==> src/rtl/ifetch_queue.sv <==
// Instruction fetch stage: one outstanding imem request at a time, returned
// {pc, instr} pairs buffered in a DEPTH-entry FIFO toward decode.
module ifetch_queue #(
    parameter int DEPTH  = 4,
    parameter int ADDR_W = 32,
    parameter int DATA_W = 32
) (
    input  logic              clk,
    input  logic              reset,
    input  logic [ADDR_W-1:0] fetch_addr,
    input  logic              flush,
    output logic              pc_hold,
    output logic              imem_req,
    output logic [ADDR_W-1:0] imem_addr,
    input  logic              imem_gnt,
    input  logic              imem_rvalid,
    input  logic [DATA_W-1:0] imem_rdata,
    output logic              id_valid,
    output logic [DATA_W-1:0] id_instr,
    output logic [ADDR_W-1:0] id_pc,
    input  logic              id_ready
);
    localparam int PW = $clog2(DEPTH);
    localparam logic [PW:0] CNT_FULL = (PW+1)'(DEPTH);

    typedef enum logic [1:0] {IDLE, REQ, WAIT, DRAIN} state_t;

    state_t            r_state, w_state_nxt;
    logic [ADDR_W-1:0] r_req_pc;
    logic [ADDR_W-1:0] r_pc_mem  [DEPTH];
    logic [DATA_W-1:0] r_ins_mem [DEPTH];
    logic [PW-1:0]     r_wr_ptr, r_rd_ptr;
    logic [PW:0]       r_count;
    logic              w_push, w_pop, w_latch;

    // A request only starts with a free slot, so a response always fits.
    assign w_latch = (r_state == IDLE) && !flush && (r_count < CNT_FULL);
    assign w_push  = (r_state == WAIT) && imem_rvalid && !flush;
    assign w_pop   = (r_count != '0) && id_ready;

    always_comb begin
        w_state_nxt = r_state;
        case (r_state)
            IDLE:    if (w_latch) w_state_nxt = REQ;
            REQ: begin
                if (imem_gnt)   w_state_nxt = flush ? DRAIN : WAIT;
                else if (flush) w_state_nxt = IDLE;
            end
            WAIT: begin
                if (imem_rvalid) w_state_nxt = IDLE;
                else if (flush)  w_state_nxt = DRAIN;
            end
            DRAIN:   if (imem_rvalid) w_state_nxt = IDLE;
            default: w_state_nxt = IDLE;
        endcase
    end

    always_ff @(posedge clk) begin
        if (reset) begin
            r_state  <= IDLE;
            r_req_pc <= '0;
        end else begin
            r_state <= w_state_nxt;
            if (w_latch) r_req_pc <= fetch_addr;
        end
    end

    // Flush beats push/pop; the push is already masked by flush.
    always_ff @(posedge clk) begin
        if (reset || flush) begin
            r_wr_ptr <= '0;
            r_rd_ptr <= '0;
            r_count  <= '0;
        end else begin
            if (w_push) r_wr_ptr <= r_wr_ptr + 1'b1;
            if (w_pop)  r_rd_ptr <= r_rd_ptr + 1'b1;
            case ({w_push, w_pop})
                2'b10:   r_count <= r_count + 1'b1;
                2'b01:   r_count <= r_count - 1'b1;
                default: r_count <= r_count;
            endcase
        end
    end

    always_ff @(posedge clk) begin
        if (w_push && !reset) begin
            r_pc_mem[r_wr_ptr]  <= r_req_pc;
            r_ins_mem[r_wr_ptr] <= imem_rdata;
        end
    end

    assign imem_req  = (r_state == REQ);
    assign imem_addr = r_req_pc;
    assign pc_hold   = !w_push;
    assign id_valid  = (r_count != '0);
    assign id_pc     = id_valid ? r_pc_mem[r_rd_ptr]  : '0;
    assign id_instr  = id_valid ? r_ins_mem[r_rd_ptr] : '0;
endmodule

==> config.mk <==
export PLATFORM = asap7
export DESIGN_NAME = ifetch_queue
export DESIGN_NICKNAME = d
export VERILOG_FILES = /design/src/rtl/ifetch_queue.sv
export SDC_FILE = /design/constraint.sdc
export NUM_CORES = 1
export LEC_CHECK = 0
export CELL_PAD_IN_SITES_DETAIL_PLACEMENT = 0
export CELL_PAD_IN_SITES_GLOBAL_PLACEMENT = 2
export CORE_AREA = 1.2 1.2 24.6 24.8
export CORNER = WC
export DETAILED_ROUTE_END_ITERATION = 8
export DIE_AREA = 0 0 25.8 26
export DONT_BUFFER_PORTS = 1
export PLACE_DENSITY_LB_ADDON = 0.1
export SLEW_MARGIN = 40
export SYNTH_ARGS = -nofsm -noshare
export SYNTH_HDL_FRONTEND = slang
export SYNTH_SLANG_ARGS = --single-unit
==> constraint.sdc <==
# times in ps, capacitances in fF
create_clock -name clk -period 381 [get_ports clk]
set_input_delay 76.2 -clock clk [delete_from_list [all_inputs] [get_ports clk]]
set_output_delay 76.2 -clock clk [all_outputs]
set_load 1 [all_outputs]
# Word-level counts from Yosys, hierarchy flattened
# Memories as Yosys holds them, arrays and structs flattened. A register that Yosys moved wholly into a read port is not among the register bits.
# Cells that the tools add are included.
dict set report op_classes {
  addsub 4
  multipliers 0
  div 0
  order_cmp 1
  n_eq_ne 9
  n_shift 0
  n_mux 17
  bitwise_logic 0
  n_reduce_logical 14
}
# op n
set op_table {}
lappend op_table {{two-way mux 32 bit} 2}
lappend op_table {{two-way mux 2 bit} 10}
lappend op_table {{one-hot mux 2 bit (4 select lines)} 1}
lappend op_table {{equality test 2 bit (second input constant)} 3}
lappend op_table {{logical AND 1 bit} 6}
lappend op_table {{one-hot mux 3 bit (2 select lines)} 1}
lappend op_table {{adder 2 x 1 -> 2 bit (second input constant)} 2}
lappend op_table {{equality test 2 x 1 -> 1 bit (second input constant)} 2}
lappend op_table {{!= test 2 bit (second input constant)} 2}
lappend op_table {{AND reduction 4 bit} 1}
lappend op_table {{adder 3 x 1 -> 3 bit (second input constant)} 1}
lappend op_table {{zero test 1 bit} 3}
lappend op_table {{less-than comparator 3 bit (second input constant)} 1}
lappend op_table {{two-way mux 1 bit} 3}
lappend op_table {{!= test 3 x 2 -> 1 bit (second input constant)} 1}
lappend op_table {{!= test 3 bit (second input constant)} 1}
lappend op_table {{nonzero test 3 bit} 1}
lappend op_table {{subtractor 3 x 1 -> 3 bit (second input constant)} 1}
lappend op_table {{zero test 2 bit} 1}
lappend op_table {{nonzero test 2 bit} 1}
lappend op_table {{logical OR 1 bit} 1}
dict set report totals {
  register_bits 41
  latch_bits 0
  ram_bits 256
  mem_bits_ro 0
  inputBits 70
  output_inout_bits 99
  word_cells 52
  mem_count 2
}
# memory words word_bits rd rd_clocked_by_memory_dff wr line
set memory_table {}
lappend memory_table {r_ins_mem 4 32 1 1 1 31} ;# logic [DATA_W-1:0] r_ins_mem [DEPTH];
lappend memory_table {r_pc_mem 4 32 1 1 1 30} ;# logic [ADDR_W-1:0] r_pc_mem [DEPTH];

# Depth between registers and ports, before layout
# Gate-level depths: netlist of the first run.
dict set report depth {
  ltp_word 6
  mapped_depth 8
  ltp_nobuf 4
}

# Worst setup path after synthesis of the first run
# Ideal clock, no wire load.
dict set report synth_path {
  kind {register -> register}
  from {register r_state[1]}
  to {register r_req_pc[29] (netlist: imem_addr[29])}
  setup_ps 27.6
  arrival_time_ps 366.6
  required_time_ps 353.4
  setup_slack_ps -13.1
  path_stages_with_launch 9
  n_path_buf 4
  period_less_slack_ps 394.1
  cell_sequence {DFFHQNx1 -> BUFx3 -> INVx1 -> OR4x1 -> BUFx3 -> BUFx3 -> NAND2x1 -> OA211x2 -> BUFx2}
}
dict set report synth_between {
  elab_chain_len 3
}
# element line
set synth_rtl {}
lappend synth_rtl {{start, declared} 28} ;# state_t r_state, w_state_nxt;
lappend synth_rtl {{start signal, assigned} 63} ;# r_state <= w_state_nxt;
lappend synth_rtl {{zero test 2 bit} 37} ;# assign w_latch = (r_state == IDLE) && !flush && (r_count < CNT_FULL);
lappend synth_rtl {{logical AND 1 bit (2 in a row)} 37}
lappend synth_rtl {{end signal, assigned} 64} ;# if (w_latch) r_req_pc <= fetch_addr;
lappend synth_rtl {{end, declared} 29} ;# logic [ADDR_W-1:0] r_req_pc;
# Every way passes these cells.
# A chain may end at the register's enable or synchronous reset.

==> results.py, run 1 <==
metrics = {
    "run_status": {
        "status": "complete, but fails checks",
        "violations": "setup timing",
    },
    "sta": {
        "max-slew-margin-rel_pct": 56.71,
        "finalSetupViolations": 315,
        "worstMarginPinSlew_ps": 138.5,
        "hold_viol": 0,
        "post-route-min-period_ps": 523.2,
        "rsz0062_at_grt": "true",
        "timing.hold.ws_ps": 2.283,
        "post-route-period-util_pct": 137.3,
        "slew_viol_final": 0,
        "finalWorstSetupSlack_ps": -142.2,
        "max_freq_mhz": 1911,
        "clock_skew_ps": 15.31,
    },
    "worst_setup_path": {
        "arrival_ps": 447,
        "critical_path.max_stage_delay_ps": 112,
        "cpMaxStageDelayCell": "DFFHQNx3",
        "r2r-start": "r_state[0]",
        "cp-end-kind": "output port",
        "worstSetupPathType": "register to output port",
        "critPathLaunchType": "register",
        "required_ps": 305,
        "cp_max_fo": 30,
        "path_cells": "BUFx6f, BUFx10, NAND2x1, OA211x2, OA21x2",
    },
    "finish": {
        "drive_above_1_share_pct": 46.00,
        "instances_no_fill": 1883,
        "diodes": 0,
        "fin_nets": 1769,
        "ff_latch_area_sq_um": 87.25,
        "multi_input_area_sq_um": 93.68,
        "fillers": 2659,
        "area_growth_pct": 14.77,
        "final_util_pct": 42.27,
    },
    "pwr": {
        "power.leakage_nw": 3367,
        "switchingPower_uw": 389.3,
        "internal_power_mw": 1.309,
        "p_comb_share_pct": 14.0,
        "seqPwrFrac_pct": 50.9,
        "power_density_nw_per_um2": 7433,
        "p_clk_share_pct": 35.1,
        "vdd_drop_max_mv": 2.694,
        "total_power_mw": 1.702,
        "switching_share_pct": 22.88,
    },
    "synth": {
        "synth_area_leader_cell": "DFFHQNx1",
        "synth.area.top_cells": "DFFHQNx1 (44%), NAND2x1 (15%), OA21x2 (13%)",
        "synth_cell_types": 28,
        "synth.most_common_cell": "NAND2x1",
        "synth_top_cell_area_share_pct": 43.70,
        "synth_seq_cells": 299,
        "syn_nets": 1637,
        "yosysSeqAreaShare_pct": 43.70,
        "synthArstFlopShare_pct": 0,
        "synth_area_sq_um": 199.5,
        "avgSynthCellArea_sq_um": 0.1273,
        "synth_ff_type": "DFFHQNx1",
        "yosysWarnings": 1,
        "syn_inst": 1567,
        "yosys-top-cells-count": "NAND2x1 (353), DFFHQNx1 (299), OA21x2 (259), INVx1 (169), OA211x2 (164)",
    },
    "routing": {
        "wl_m2_microns": 1930,
        "viasPerCell": 6.956,
        "drc_errors": 0,
        "m4WireLength_microns": 271,
        "dr.first_iter.drc_count": 255,
        "maxUsedRoutingLayer": "M5",
        "drt-total-wl_microns": 4440,
        "dr.pass1.iters": 4,
        "wl_per_cell_microns": 2.358,
        "via_count": 13100,
        "wl_m3_microns": 2093,
        "final_antenna_net_count": 0,
    },
    "placement": {
        "dpl.cell_count": 1690,
        "dpl.hpwl_microns": 2863,
        "dp_slack_ps": -12.90,
        "gp_congestion": 0.5311,
        "io_buffers": 0,
    },
    "cts": {
        "root_buffer": "BUFx8",
        "worstSkewPairLatency_ps": 132,
        "cts.sinks": 299,
        "clkTransAtPathRegs_ps": 31,
        "htree_levels": 1,
        "cts_tree": "built",
        "numCtsBuffers": 19,
        "clk_path_buf_depth": 3,
    },
    "floorplan": {
        "die_area_sq_um": 670.8,
        "core.rowCount": 86,
        "pin_count": 169,
        "start_util_pct": 36.83,
        "fp.coreArea_sq_um": 541.7,
        "die_h_microns": 26,
        "die_w_microns": 25.80,
    },
    "grt": {
        "grtUsageTotal_pct": 7.511,
        "grt_pass1_wl_microns": 6499,
        "grt_pass1_vias": 11840,
        "grt_max_degree": 39,
        "grt_overflow": 0,
    },
    "worst_hold_path": {
        "hold_path.class": "input pin to register",
        "hp-start": "imem_gnt",
    },
    "flow_run": {
        "maxCapViolCount": 0,
    },
}
## worst paths after layout
check / endpoint / slack, ps / cells after the start
worst max-delay path: id_instr[26] / -142 / 5
worst min-delay path: r_state[1] / 2 / 3
worst max register to register: r_ins_mem[2][11] / -53 / 7
worst min register to register: r_pc_mem[2][12] / 97 / 2
## critical path: cells and delay by family, from the launching register on
kind	cells	cell delay, ps
flip-flops	1	112
buffers and inverters	2	100
AO/OA/AOI/OAI	2	76
AND/OR/NAND/NOR	1	23
## per-layer routing
layer	GRT usage [%]	vias up
M2	17.60	7208
M6	0	0
M7	0	-
M3	15.11	417
M4	2.083	127
M5	1.727	0
M1	-	5346
## flip-flops by register name, summed over array words and instances (netlist names), named ones only
signal	flops
r_wr_ptr	2
imem_addr	32
r_count	3
r_ins_mem	128
r_rd_ptr	2
r_pc_mem	128
r_state	2
## what timing repair did
action / CTS / global route
gates resized for setup: 18 / 73
setup buffers: 0 / 14
endpoints found under the hold margin: 171 / 0
hold buffers: 136 / 0
pin swaps: 1 / 9
cloned: 0 / 10
setup endpoints to repair: 182 / 262
## kinds of logic after synthesis
logic type	synth area share, %
AOI/OAI and AO/OA	26.02
xor gates and xnor gates	0.4019
buffers and inverters	9.931
DFF	43.70
and+or+nand+nor	19.94
## stage by stage
step | instance area, sq um | TNS (ps)
2_1_floorplan | 200.8 | -767.7
3_3_place_gp | 204.5 | -654.7
3_5_place_dp | 204.5 | -766.4
4_1_cts | 223.5 | -9852
5_1_grt | 229.0 | -18741
6_report | 229.0 | -14911
## cells in the final DEF (no fill, tap or decap), types with 6 or more instances in the layout
cell type and instances:
BUFx3 19, NAND2x1 337, BUFx12f 18, DFFHQNx1 297
BUFx16f 16, BUFx4f 6, BUFx6f 55, BUFx2 163
AO21x1 65, NOR2x1 37, BUFx10 7, OA211x2 164
OA21x2 259, NAND2x2 16, INVx1 166, AND2x2 39
## power groups by stage
stage                     clock (mW)  sequential [mW]  combinational (mW)
after floorplan                    0            0.887               0.201
after detailed placement           0            0.891               0.211
after global placement             0            0.891               0.211
after global routing           0.633            0.869               0.252
after CTS                      0.610            0.867               0.237
final                          0.597            0.866               0.238
## cell type report
type,instances,area share [%]
clock buffers,30,3.368
clock inverters,3,0.1273
inverters,169,3.260
multi-input cells,948,40.91
flip-flops and latches,299,38.10
well taps,172,2.190
repair buffers,262,12.04
Note: power is estimated with default switching activity, not from simulation.
==> run 2: changes to the inputs <==
--- a/config.mk
+++ b/config.mk
@@ -7,13 +7,14 @@
 export LEC_CHECK = 0
 export CELL_PAD_IN_SITES_DETAIL_PLACEMENT = 0
 export CELL_PAD_IN_SITES_GLOBAL_PLACEMENT = 2
-export CORE_AREA = 1.2 1.2 24.6 24.8
+export CORE_AREA = 1 1 24.4 24.6
 export CORNER = WC
 export DETAILED_ROUTE_END_ITERATION = 8
-export DIE_AREA = 0 0 25.8 26
+export DIE_AREA = 0 0 25.4 25.6
 export DONT_BUFFER_PORTS = 1
 export PLACE_DENSITY_LB_ADDON = 0.1
 export SLEW_MARGIN = 40
 export SYNTH_ARGS = -nofsm -noshare
 export SYNTH_HDL_FRONTEND = slang
 export SYNTH_SLANG_ARGS = --single-unit
+export TNS_END_PERCENT = 10
==> run 2 against run 1 <==
Compared with the run above: the flow still finishes with violations (setup timing); clock-buffer cell count fell by 2; clock power barely moved; cell count is 0.32% lower; sequential share of layout area is 0.48 points higher; first-iteration DRC count grew 23%; worst hold slack improved by 7.0 ps; sequential cell count unchanged; core utilization fell by 1.0 points; largest power group unchanged.
==> results.py, run 2 (synthesis gave the netlist of run 1 again) <==
metrics = {
    "run_status": {
        "status": "complete, but fails checks",
        "violations": "setup timing",
    },
    "sta": {
        "slew_viol_final": 0,
        "worstMarginPinSlew_ps": 127.0,
        "finalWorstSetupSlack_ps": -147.2,
        "tns_ps": -8795,
        "post-route-period-util_pct": 138.6,
        "rsz0062_at_grt": "true",
        "timing.hold.ws_ps": 9.301,
        "max_freq_mhz": 1893,
        "clock_skew_ps": 15.40,
        "post-route-min-period_ps": 528.2,
        "max-slew-margin-rel_pct": 60.30,
        "hold_viol": 0,
        "finalSetupViolations": 69,
    },
    "routing": {
        "viasPerCell": 6.893,
        "drt-total-wl_microns": 4286,
        "final_antenna_net_count": 0,
        "dr.pass1.iters": 4,
        "via_count": 12940,
        "drc_errors": 0,
        "dr.first_iter.drc_count": 314,
        "wl_per_cell_microns": 2.283,
    },
    "pwr": {
        "vdd_drop_max_mv": 2.873,
        "power_density_nw_per_um2": 7510,
        "power.leakage_nw": 3282,
        "total_power_mw": 1.698,
    },
    "worst_setup_path": {
        "cp-end-kind": "output port",
        "cp_max_fo": 27,
        "worstSetupPathType": "register to output port",
        "critPathLaunchType": "register",
        "arrival_ps": 452,
        "required_ps": 305,
        "rrSetupSlack_ps": -0.5,
    },
    "grt": {
        "grt_pass1_vias": 11880,
        "grtUsageTotal_pct": 7.896,
        "grt_max_degree": 41,
        "grt_pass1_wl_microns": 6545,
        "grt_overflow": 0,
    },
    "floorplan": {
        "pin_count": 169,
        "die_w_microns": 25.40,
        "die_area_sq_um": 650.2,
        "die_h_microns": 25.60,
        "core.rowCount": 87,
        "start_util_pct": 36.41,
        "fp.coreArea_sq_um": 548.0,
    },
    "finish": {
        "drive_above_1_share_pct": 44.98,
        "fin_nets": 1762,
        "layout_common_cells": "NAND2x1 (351), DFFHQNx1 (297), OA21x2 (259), BUFx2 (166), INVx1 (165)",
        "layout_commonest_cell": "NAND2x1",
        "area_growth_pct": 13.34,
        "diodes": 0,
    },
    "cts": {
        "worstSkewPairLatency_ps": 132,
        "clk_path_buf_depth": 3,
        "htree_levels": 1,
        "cts.sinks": 299,
        "numCtsBuffers": 20,
        "root_buffer": "BUFx8",
        "clkTransAtPathRegs_ps": 27,
        "cts_tree": "built",
    },
    "placement": {
        "gp_congestion": 0.5340,
        "dp_slack_ps": -13.95,
        "io_buffers": 0,
        "dpl.hpwl_microns": 2895,
    },
    "flow_run": {
        "maxCapViolCount": 0,
    },
    "worst_hold_path": {
        "hold_path.class": "input pin to register",
    },
}
==> run 2: final timing paths <==
| check | start | endpoint | cells past startpoint |
|---|---|---|---|
| setup / recovery | register | id_instr[10] | 5 |
| hold / removal | imem_rdata[28] | r_ins_mem[3][28] | 3 |
| setup reg to reg | r_wr_ptr[1] | r_ins_mem[1][8] | 6 |
| hold reg to reg | r_pc_mem[3][12] | r_pc_mem[3][12] | 2 |
==> run 2: through the flow <==
| step | utilization, % | instance area [sq um] | std cells |
|---|---|---|---|
| after floorplan | - | 199.7 | 1567 |
| after global placement | 37.43 | 205.1 | 1704 |
| after detailed placement | 37.43 | 205.1 | 1704 |
| after CTS | 41.01 | 224.7 | 1876 |
| after global routing | 41.26 | 226.1 | 1877 |
| final | 41.26 | 226.1 | 1877 |
==> run 2: metal layers <==
| metal | wire length (microns) | track usage [%] | up-vias |
|---|---|---|---|
| M7 | 0 | 0 | - |
| M6 | 0 | 0 | 0 |
| M5 | 137 | 1.464 | 0 |
| M4 | 297 | 2.532 | 122 |
| M3 | 1986 | 15.84 | 434 |
| M2 | 1864 | 18.54 | 7052 |
| M1 | - | - | 5331 |
==> run 2: worst max-delay path: stages, from the launching register on <==
cell and delay (ps):
DFFHQNx3 123, BUFx6f 48, BUFx12f 37, NAND2x1 22, OA211x2 41, OA21x2 36
==> run 2: final cells by class <==
type / instances / area (sq um)
multi-input combinational: 948 / 92.71
timing repair buffer: 254 / 25.53
inverter: 169 / 7.465
fill: 2683 / 321.9
clock inverter: 5 / 0.6124
sequential: 299 / 87.25
tap: 174 / 5.074
clock buffer: 28 / 7.480
==> run 2: timing repair <==
item	in CTS	in global routing
gates resized for setup	28	20
cloned	1	0
setup endpoints to repair	122	250
setup buffers	1	1
pin swaps	13	3
hold buffers	137	0
endpoints found under the hold margin	171	0
==> run 2: power breakdown <==
group / switching [mW] / internal (mW)
clock: 0.269 / 0.327
combinational: 0.0818 / 0.150
sequential: 0.0423 / 0.824
==> run 3: changes to the inputs <==
--- a/config.mk
+++ b/config.mk
@@ -13,6 +13,7 @@
 export DIE_AREA = 0 0 25.4 25.6
 export DONT_BUFFER_PORTS = 1
 export PLACE_DENSITY_LB_ADDON = 0.1
+export SKIP_LAST_GASP = 1
 export SLEW_MARGIN = 40
 export SYNTH_ARGS = -nofsm -noshare
 export SYNTH_HDL_FRONTEND = slang
==> run 3 against run 2 <==
Compared with the run above: the flow still finishes with violations (setup timing); clock power barely moved; cell area shrank 0.80%; core utilization fell by 0.33 points; non-clock buffer count stayed put; worst hold slack got worse by 0.28 ps; worst setup slack got worse by 3.1 ps; sequential share of layout area rose by 0.31 points; combinational power barely moved; critical endpoint unchanged; largest power group unchanged.
==> results.py, run 3 (synthesis gave the netlist of run 1 again) <==
metrics = {
    "run_status": {
        "status": "complete, but fails checks",
        "violations": "setup timing",
    },
    "worst_setup_path": {
        "critical_path.top_delay_family": "flip-flops",
        "worstRegToRegCells": 6,
        "path_depth": 5,
        "cp.buffers_inverters": 2,
        "critical_path.max_stage_delay_ps": 124,
        "critPathLaunchType": "register",
        "cp-end-kind": "output port",
        "required_ps": 305,
        "worstSetupPathType": "register to output port",
        "arrival_ps": 455,
        "cp_max_fo": 27,
        "cpMaxStageDelayCell": "DFFHQNx3",
        "path_cells": "BUFx6f, BUFx12f, NAND2x1, OA211x2, OA21x2",
    },
    "floorplan": {
        "die_h_microns": 25.60,
        "core.rowCount": 87,
        "die_area_sq_um": 650.2,
        "die_w_microns": 25.40,
        "fp.coreArea_sq_um": 548.0,
        "start_util_pct": 36.41,
        "pin_count": 169,
    },
    "sta": {
        "post-route-min-period_ps": 531.3,
        "worstMarginPinSlew_ps": 127.2,
        "clock_skew_ps": 15.46,
        "timing.hold.ws_ps": 9.024,
        "finalSetupViolations": 79,
        "post-route-period-util_pct": 139.4,
        "max_freq_mhz": 1882,
        "finalWorstSetupSlack_ps": -150.3,
        "slew_viol_final": 0,
        "max-slew-margin-rel_pct": 60.23,
        "rsz0062_at_grt": "true",
        "hold_viol": 0,
    },
    "finish": {
        "fillers": 2686,
        "area_growth_pct": 12.43,
        "drive_above_1_share_pct": 44.74,
        "instances_no_fill": 1877,
        "final_util_pct": 40.94,
        "design_area_sq_um": 224.3,
        "fin_nets": 1762,
        "diodes": 0,
        "layout_commonest_cell": "NAND2x1",
        "layout_common_cells": "NAND2x1 (353), DFFHQNx1 (297), OA21x2 (259), BUFx2 (172), INVx1 (167)",
    },
    "routing": {
        "dr.pass1.iters": 4,
        "via_count": 12950,
        "wl_per_cell_microns": 2.283,
        "final_antenna_net_count": 0,
        "drc_errors": 0,
        "dr.first_iter.drc_count": 331,
        "drt-total-wl_microns": 4285,
        "viasPerCell": 6.897,
    },
    "cts": {
        "htree_levels": 1,
        "worstSkewPairLatency_ps": 132,
        "numCtsBuffers": 20,
        "clkTransAtPathRegs_ps": 27,
        "cts.sinks": 299,
        "root_buffer": "BUFx8",
        "clk_path_buf_depth": 3,
        "cts_tree": "built",
    },
    "placement": {
        "gp_congestion": 0.5340,
        "io_buffers": 0,
        "dpl.hpwl_microns": 2895,
        "post_dp_cell_area_sq_um": 205.1,
        "dpl.cell_count": 1704,
        "dp_slack_ps": -13.95,
    },
    "grt": {
        "grt_pass1_vias": 11890,
        "grtUsageTotal_pct": 7.896,
        "grt_max_degree": 41,
        "grt_overflow": 0,
        "grt_pass1_wl_microns": 6544,
    },
    "flow_run": {
        "maxCapViolCount": 0,
    },
    "worst_hold_path": {
        "whs_path_depth": 3,
        "hold_path.class": "input pin to register",
    },
    "pwr": {
        "vdd_drop_max_mv": 2.872,
        "power_density_nw_per_um2": 7562,
        "power.leakage_nw": 3215,
    },
}
==> run 3: tightest hold or removal path, delay by kind of cell <==
| family | cells | cell delay (ps) |
|---|---|---|
| buffers and inverters | 2 | 54 |
| AOI/OAI and AO/OA | 1 | 32 |
==> run 3: power by group <==
group | switching (mW) | internal [mW] | total [mW]
logic | 0.0817 | 0.149 | 0.233
registers | 0.0421 | 0.824 | 0.867
clock network | 0.269 | 0.327 | 0.596
total | 0.393 | 1.30 | 1.70
==> run 3: cell type report <==
type	instances	area [sq um]	area share, %
multi-input cells	948	92.51	41.24
flip-flops and latches	299	87.25	38.90
repair buffers	254	23.95	10.68
clock buffers	28	7.480	3.334
inverters	169	7.436	3.315
well taps	174	5.074	2.262
clock inverters	5	0.6124	0.2730
==> run 3: metal layers <==
metal	wire length (microns)	up-vias	track usage, %
M1	-	5331	-
M2	1868	7058	18.53
M3	1980	431	15.85
M4	297	126	2.532
M5	137	0	1.464
M6	0	0	0
M7	0	-	0
==> run 3: per-stage QoR <==
stage	TNS, ps	total power, mW
3_3_place_gp	-145.5	1.101
2_1_floorplan	-1597	1.088
4_1_cts	-9516	1.714
6_report	-8958	1.696
5_1_grt	-12069	1.749
3_5_place_dp	-277.6	1.101
==> run 3: path summary, 6_finish.rpt <==
| check | start | endpoint | slack (ps) |
|---|---|---|---|
| setup / recovery | register | id_instr[10] | -150 |
| hold / removal | imem_rdata[28] | r_ins_mem[3][28] | 9 |
| setup reg to reg | r_wr_ptr[0] | r_ins_mem[2][0] | -5 |
| hold reg to reg | r_pc_mem[3][12] | r_pc_mem[3][12] | 97 |
==> run 3: what timing repair did <==
action | in CTS | in global routing
gates cloned | 1 | 0
hold buffers | 137 | 0
setup buffers | 1 | 1
resized for setup | 13 | 2
hold endpoints to repair | 171 | 0
setup endpoints to repair | 122 | 267
